==> config.mk <==
export PLATFORM = ihp-sg13g2
export DESIGN_NAME = mem_stage_unit
export DESIGN_NICKNAME = d
export VERILOG_FILES = /design/src/rtl/mem_stage_unit.sv
export SDC_FILE = /design/constraint.sdc
export NUM_CORES = 1
export LEC_CHECK = 0
export BUFFER_PORTS_ARGS = -buffer_cell sg13g2_buf_1
export CORE_MARGIN = 24
export CORE_UTILIZATION = 35
export DETAILED_ROUTE_END_ITERATION = 6
export GPL_ROUTABILITY_DRIVEN = 0
export SKIP_CTS_REPAIR_TIMING = 1
export SYNTH_ARGS = -nofsm -noshare
export SYNTH_HDL_FRONTEND = slang
export SYNTH_SLANG_ARGS = --single-unit
==> constraint.sdc <==
create_clock -name clock -period 2.45 [get_ports clock]
set_clock_uncertainty 0.05 [all_clocks]
set_input_delay 0.1225 -clock clock [delete_from_list [all_inputs] [get_ports clock]]
set_output_delay 0.1225 -clock clock [all_outputs]
set_load 0.02 [all_outputs]
==> src/rtl/mem_stage_unit.sv <==
// mem_stage_unit: memory-stage access controller turning loads/stores into a
// valid/ready data-memory request, stalling until complete, and producing the
// writeback feedback (mem_write/_reg/_data) for the EX/MEM register.
// Ports: clock/reset (async active-high); mem_* inputs from the EX/MEM register;
// mem_stall to the pipeline; d_req_* / d_resp_* data-memory port; mem_write*
// writeback outputs (registered, one cycle after the instruction presents).
module mem_stage_unit #(
  parameter int CORE         = 0,
  parameter int DATA_WIDTH   = 32,
  parameter int ADDRESS_BITS = 20
) (
  input  logic                    clock,
  input  logic                    reset,
  input  logic                    mem_load,
  input  logic                    mem_store,
  input  logic                    mem_regWrite,
  input  logic [DATA_WIDTH-1:0]   mem_ALU_result,
  input  logic [DATA_WIDTH-1:0]   mem_store_data,
  input  logic [4:0]              mem_rd,
  output logic                    mem_stall,
  output logic                    d_req_valid,
  input  logic                    d_req_ready,
  output logic                    d_req_write,
  output logic [ADDRESS_BITS-1:0] d_req_addr,
  output logic [DATA_WIDTH-1:0]   d_req_wdata,
  input  logic                    d_resp_valid,
  input  logic [DATA_WIDTH-1:0]   d_resp_data,
  output logic                    mem_write,
  output logic [4:0]              mem_write_reg,
  output logic [DATA_WIDTH-1:0]   mem_write_data
);
  localparam logic [1:0] IDLE = 2'd0;
  localparam logic [1:0] REQ  = 2'd1;
  localparam logic [1:0] WAIT = 2'd2;
  localparam logic [1:0] DONE = 2'd3;
  logic [1:0] state;
  logic       is_store;
  logic       rw_q;
  logic [4:0] rd_q;
  logic       mem_op;
  logic       unused_ok;
  // Upper address bits are truncated by design; CORE is identification only.
  assign unused_ok = ^{mem_ALU_result[DATA_WIDTH-1:ADDRESS_BITS], 1'(CORE)};
  assign mem_op = mem_load | mem_store;
  // Reset gates the stall so every output reads 0 while reset is held.
  assign mem_stall = !reset && ((state == IDLE && mem_op) || state == REQ || state == WAIT);
  assign d_req_valid = state == REQ;
  assign d_req_write = is_store;
  always_ff @(posedge clock or posedge reset) begin
    if (reset) begin
      state          <= IDLE;
      is_store       <= 1'b0;
      rw_q           <= 1'b0;
      rd_q           <= 5'd0;
      d_req_addr     <= '0;
      d_req_wdata    <= '0;
      mem_write      <= 1'b0;
      mem_write_reg  <= 5'd0;
      mem_write_data <= '0;
    end else begin
      case (state)
        IDLE: begin
          if (mem_op) begin
            // Load+store together is treated as a store with no writeback.
            is_store    <= mem_store;
            rw_q        <= mem_regWrite & !mem_store;
            rd_q        <= mem_rd;
            d_req_addr  <= mem_ALU_result[ADDRESS_BITS-1:0];
            d_req_wdata <= mem_store_data;
            mem_write   <= 1'b0;
            state       <= REQ;
          end else begin
            mem_write      <= mem_regWrite & (mem_rd != 5'd0);
            mem_write_reg  <= mem_rd;
            mem_write_data <= mem_ALU_result;
          end
        end
        REQ: if (d_req_ready) state <= is_store ? DONE : WAIT;
        WAIT: begin
          if (d_resp_valid) begin
            mem_write      <= rw_q & (rd_q != 5'd0);
            mem_write_reg  <= rd_q;
            mem_write_data <= d_resp_data;
            state          <= DONE;
          end
        end
        default: begin
          mem_write <= 1'b0;
          state     <= IDLE;
        end
      endcase
    end
  end
endmodule

==> out/qor.yml, run 1 <==
final_layout:
  drive_gt1_share_pct: 3.333
  final_net_count: 697
  final_cells: 600
  antennaDiodeCount: 0
  syn2layout_area_growth_pct: 39.58
  largest_registers: "d_req_wdata x32, mem_write_data x32, d_req_addr x20"
floorplan:
  dieArea_um2: 39480
  tapCellCount: 0
  num_rows: 39
  io_pins: 201
  die_y_um: 198.7
  core_um2: 22150
  fp.dieW_um: 198.7
  start_util_pct: 35.89
global_route:
  first_global_vias: 3358
  antenna_found_initial: 0
  track_usage_pct: 6.377
  grt_use_metal2_pct: 15.82
  gr-total-overflow: 0
  grt_max_degree: 17
  metal4_usage_pct: 0
  grtUsagemetal3_pct: 10.28
  grt_busiest_layer: "Metal2"
  grt_pass1_wl_mm: 26.76
sta:
  fin_crit_sh_pct: 59.64
  worst_slack_ns: 0.9887
  drv_fanout: 1
  fmax_mhz: 684.3
  final-setup-viol-count: 0
  slew_headroom_pct: 89.40
  tightest_slew_ns: 0.2657
  tns_ns: 0
  hold_violations: 0
  drv_slew: 0
  period_needed_ns: 1.461
  rsz0062_at_grt: "no"
  fin_hold_ws_ns: 0.01992
synthesis:
  syn_nets: 393
  netlist_top_cells_area: "dfrbpq_1 61%, mux2_1 30%, buf_8 3.0%"
  ys_warn_count: 1
  yosysSeqAreaShare_pct: 61.01
  yosys-top-cells-count: "131 x mux2_1, 99 x dfrbpq_1, 10 x buf_8"
  ys_types: 22
  yosys_register_bits: 99
  synth_top_area_share_pct: 61.01
  synth_most_common_cell: "mux2_1"
  ys.flop_type: "dfrbpq_1"
  synthCells: 285
  synth.avg_cell_area_um2: 27.89
  yosys.area.top_type: "dfrbpq_1"
  synthesis.area_um2: 7949
placed_design:
  io_buffer_count: 200
  hpwl_mm: 15.35
  dp.cells: 512
  place_ws_ns: 0.9527
cts:
  clockRootBuffer: "buf_8"
  cts_sinks: 99
  clkSlewWorstSetupHoldPaths_ns: 0.03
  clockBufferDepth: 2
  insertion_delay_ns: 0.30
  cts_made_buffers: 17
  cts_max_level: 4
  cts_tree: "done"
critical_path:
  worstPathMaxFanout: 8
  cp-end-kind: "flop"
  critPathKind: "reg -> reg"
  worstPathArrival_ns: 1.59
  startpoint_type: "flop"
  cp.required_ns: 2.58
min_path:
  hold_path_class: "in -> reg"
power_and_ir_drop:
  intPower_uw: 5386
  power_density_nw_per_um2: 654.7
  p_clk_share_pct: 20.4
  total_power_uw: 7264
  netSwitchingPower_uw: 1878
  peakVddDrop_uv: 4988
  seqPwrFrac_pct: 49.0
  netSwitchingFraction_pct: 25.85
  p_leak_uw: 0.7842
  combPwrFrac_pct: 30.6
flow_run:
  maxCapViolCount: 0
routing:
  dr_total_vias: 3255
  ant_nets: 0
  drt_first_pass_iters: 5
  vias_per_cell: 5.425
  drc_errors: 0
  wirelength_mm: 19.92
  wl_per_cell_um: 33.20
  drt-initial-drc-count: 104
status:
  status: "finished, violations left"
  violations: "max-fanout violations"
==> power by group through the flow <==
stage	registers (µW)	clock network, µW	logic [µW]
finish	3560	1480	2220
global route	3630	1580	2410
CTS	3570	1510	2210
detailed placement	3580	0	2200
global placement	3570	0	2180
floorplan	3980	0	1210
==> final timing paths <==
| kind | start | end | slack, ns | cells past startpoint |
|---|---|---|---|---|
| worst max-delay path | state[1] | mem_write_data[20] | 0.99 | 6 |
| worst min-delay path | mem_ALU_result[19] | d_req_addr[19] | 0.02 | 2 |
| worst max register to register | state[1] | mem_write_data[20] | 0.99 | 6 |
| worst min register to register | d_req_wdata[2] | d_req_wdata[2] | 0.26 | 1 |
| max in group asynchronous | reset | mem_write_reg[4] | 1.47 | 5 |
| min in group asynchronous | reset | d_req_wdata[25] | 0.25 | 3 |
==> layout make-up <==
cell class | count | area [µm²]
Sequential cell | 99 | 4850
Clock buffer | 17 | 749.3
Multi-Input combinational cell | 164 | 2680
Timing Repair Buffer | 302 | 2718
Clock inverter | 13 | 70.76
Inverter | 5 | 27.22
Fill cell | 1194 | 11050
==> layer usage <==
layer / wire length [µm] / vias to the layer above / part of all wire, %
Metal5: 15 / - / 0.075
Metal4: 211 / 3 / 1.1
Metal3: 8535 / 33 / 43
Metal2: 11160 / 1502 / 56
Metal1: - / 1717 / -
==> stage by stage <==
step / util (%) / instance area (µm²)
after floorplan: - / 7949
after global routing: 50.09 / 11100
final: 50.09 / 11100
after CTS: 45.82 / 10150
after global placement: 42.12 / 9328
after detailed placement: 42.12 / 9328
==> cell families after synthesis <==
group	after synthesis	synth area share (%)
AND/OR/NAND/NOR	26	2.945
flip-flops	99	61.01
multiplexers	131	29.90
buffers and inverters	22	5.273
AO/OA/AOI/OAI	7	0.8669
==> critical path, stage by stage (launching register included) <==
cell and delay (ns):
dfrbpq_1 0.20, buf_1 0.13, nand2b_1 0.16, buf_1 0.23, buf_1 0.25, mux2_1 0.21, mux2_1 0.11
==> layout by cell type (no fill, tap or decap), types with 2 or more instances in the layout <==
cell / Yosys / routed
nand2b_1: 2 / 2
dlygate4sd3_1: 0 / 58
inv_1: 5 / 18
buf_16: 2 / 16
nor4_1: 2 / 2
mux2_1: 131 / 131
nor2b_1: 2 / 2
nor2_1: 4 / 4
dfrbpq_1: 99 / 99
nand3_1: 2 / 2
nor2_2: 2 / 2
nor3_1: 4 / 4
o21ai_1: 4 / 4
nand2_1: 5 / 5
buf_1: 1 / 244
Power figures use the tool's default switching activity.
==> run 2, diff against run 1 <==
- ABC_AREA: default -> 1
- clock period: 2.45 -> 1.3 ns (I/O delays scaled with it)
==> run 2 against run 1 <==
- the run still ends with max-fanout violations unresolved
- count of clock-buffer cells in the layout stayed put
- sequential share of layout area is 3.6 points lower
- critical path depth is 2 higher
- die area is 2.2% lower
- highest routed layer is now Metal4
- maximum frequency is 19% higher
==> out/qor.yml, run 2 <==
status:
  status: "finished, violations left"
  violations: "max-fanout violations"
synthesis:
  yosysSeqAreaShare_pct: 62.81  # +1.8 points
  synth_top_area_share_pct: 62.81  # +1.8 points
  synth_most_common_cell: "dfrbpq_1"
  synth.avg_cell_area_um2: 18.56  # -33%
  ys_types: 14  # -36%
  syn_nets: 524  # +33%
  synthCells: 416  # +46%
  netlist_top_cells_area: "dfrbpq_1 63%, a21oi_1 9.9%, nor2_1 8.5%"
  yosys_register_bits: 99  # unchanged
  ys.flop_type: "dfrbpq_1"
  ys_warn_count: 1  # unchanged
  yosys-top-cells-count: "99 x dfrbpq_1, 90 x nor2_1, 84 x a21oi_1"
  yosys.area.top_type: "dfrbpq_1"
  synthesis.area_um2: 7722  # -2.9%
power_and_ir_drop:
  power_density_nw_per_um2: 1131  # +73%
  peakVddDrop_uv: 7449  # +49%
  p_leak_uw: 0.6803  # -13%
final_layout:
  syn2layout_area_growth_pct: 56.41
  drive_gt1_share_pct: 5.296  # +2.0 points
  antennaDiodeCount: 0  # unchanged
  largest_registers: "d_req_wdata x32, mem_write_data x32, d_req_addr x20"
  final_net_count: 890  # +28%
  layout_common_cells: "244 x buf_1, 106 x dlygate4sd3_1, 99 x dfrbpq_1"
  mostFrequentLayoutCell: "buf_1"
  final_cells: 793  # +32%
  stdcell_area_um2: 12080  # +8.9%
cts:
  clkSlewWorstSetupHoldPaths_ns: 0.03  # about the same
  cts_sinks: 99  # unchanged
  cts_made_buffers: 17  # unchanged
  cts_max_level: 4  # unchanged
  cts_tree: "done"
  clockBufferDepth: 2  # unchanged
  insertion_delay_ns: 0.30  # about the same
  clockRootBuffer: "buf_8"
critical_path:
  cp.depth: 8  # +2
  r2r_start: "state[1]"
  startpoint_type: "flop"
  worstPathBufferInverterCount: 4  # +1
  critPathMaxStageDelay_ns: 0.19  # -0.06 ns
  crit_family: "buffers and inverters"
  rr_worst_depth: 8  # +2
  worstPathMaxFanout: 8  # unchanged
  crit_top_cell: "buf_1"
  worstPathArrival_ns: 1.35  # -0.24 ns
  slowest_stage: "dfrbpq_1"
  critPathKind: "reg -> reg"
  cp.required_ns: 1.42  # -1.16 ns
  startpoint: "state[1]"
  cp-end-kind: "flop"
  path_cells: "inv_1 -> nor2_2 -> buf_1 -> buf_1 -> buf_2 -> nand2b_1 -> o21ai_1 -> a21oi_1"
  crit_end: "mem_write_data[27]"
  ff2ff_setup_slack_ns: 0.08  # -0.91 ns
  reg2reg_to: "mem_write_data[27]"
sta:
  tns_ns: 0  # unchanged
  fmax_mhz: 816.3  # +19%
  worst_slack_ns: 0.07500  # -0.9137 ns
  period_needed_ns: 1.225  # -0.2363 ns
  drv_fanout: 1  # unchanged
  fin_crit_sh_pct: 94.23  # +35 points
  hold_violations: 0  # unchanged
  final-setup-viol-count: 0  # unchanged
  rsz0062_at_grt: "yes"
  slew_headroom_pct: 90.61  # +1.2 points
  fin_hold_ws_ns: 0.09905  # +0.07913 ns
  tightest_slew_ns: 0.2355  # -0.03020 ns
  drv_slew: 0  # unchanged
routing:
  ant_nets: 0  # unchanged
  wl_per_cell_um: 28.05  # -16%
  wirelength_mm: 22.24  # +12%
  dr_total_vias: 4136  # +27%
  drt-initial-drc-count: 201  # +93%
  drc_errors: 0  # unchanged
  vias_per_cell: 5.216  # -3.9%
  drt_first_pass_iters: 4  # -1
global_route:
  grt_pass1_wl_mm: 28.36  # +6.0%
  track_usage_pct: 6.661  # +0.28 points
  first_global_vias: 3903  # +16%
  antenna_found_initial: 0  # unchanged
  gr-total-overflow: 0  # unchanged
  grt_max_degree: 17  # unchanged
flow_run:
  maxCapViolCount: 0  # unchanged
placed_design:
  io_buffer_count: 200  # unchanged
  hpwl_mm: 16.36  # +6.6%
  post_dp_cell_area_um2: 9502  # +1.9%
  dp.cells: 657  # +28%
  place_ws_ns: 0.02193  # -0.9308 ns
floorplan:
  die_y_um: 196.5  # -1.1%
  core_um2: 21300  # -3.8%
  start_util_pct: 36.25  # +0.36 points
  dieArea_um2: 38630  # -2.2%
  num_rows: 38  # -2.6%
  io_pins: 201  # unchanged
  tapCellCount: 0  # unchanged
  fp.dieW_um: 196.5  # -1.1%
min_path:
  hold_path_class: "in -> reg"
-- run 2: metal layers --
layer / global-route usage (%) / part of all wire, % / routed length (µm) / vias to the layer above
Metal1: - / - / - / 2194
Metal2: 16.36 / 57 / 12590 / 1871
Metal3: 10.86 / 42 / 9301 / 71
Metal4: 0 / 1.6 / 348 / 0
Metal5: 0 / 0 / 0 / -
-- run 2: worst min path at each step --
stage                             from         endpoint  slack, ns  depth (start not counted)
detailed placement   mem_ALU_result[3]    d_req_addr[3]       0.20                          3
global placement     mem_ALU_result[3]    d_req_addr[3]       0.20                          3
global route              d_resp_valid        mem_write       0.12                          6
finish                    d_resp_valid        mem_write        0.1                          6
floorplan                    mem_rd[4]          rd_q[4]       0.11                          2
CTS                 mem_store_data[23]  d_req_wdata[23]      -0.12                          2
-- run 2: power breakdown --
| part | switching, µW | internal, µW |
|---|---|---|
| sequential | 491 | 6160 |
| combinational | 2500 | 1730 |
| clock | 907 | 1870 |
-- run 2: cell families after synthesis --
group / count (synthesis) / synth area share (%)
simple gates: 122 / 12.08
compound gates: 105 / 12.34
flops: 99 / 62.81
buf+inv: 56 / 4.793
mux: 34 / 7.989
-- run 2: tightest hold or removal path, delay by kind of cell --
family                 cells  cell delay, ns
buffers and inverters      2            0.12
and+or+nand+nor            3            0.12
AOI/OAI and AO/OA          1            0.08
-- run 2: cell type report --
cell class	instances	area, µm²
clock buffers	17	749.3
multi-input cells	261	2506
fillers	1106	9226
repair buffers	372	3732
flip-flops and latches	99	4850
clock inverters	13	70.76
inverters	31	170.6
-- run 2: through the flow --
step	util [%]	power [µW]
2_1_floorplan	-	9056
3_3_place_gp	44.57	10540
3_5_place_dp	44.60	10660
4_1_cts	48.45	13490
5_1_grt	56.69	14350
6_report	56.69	13660
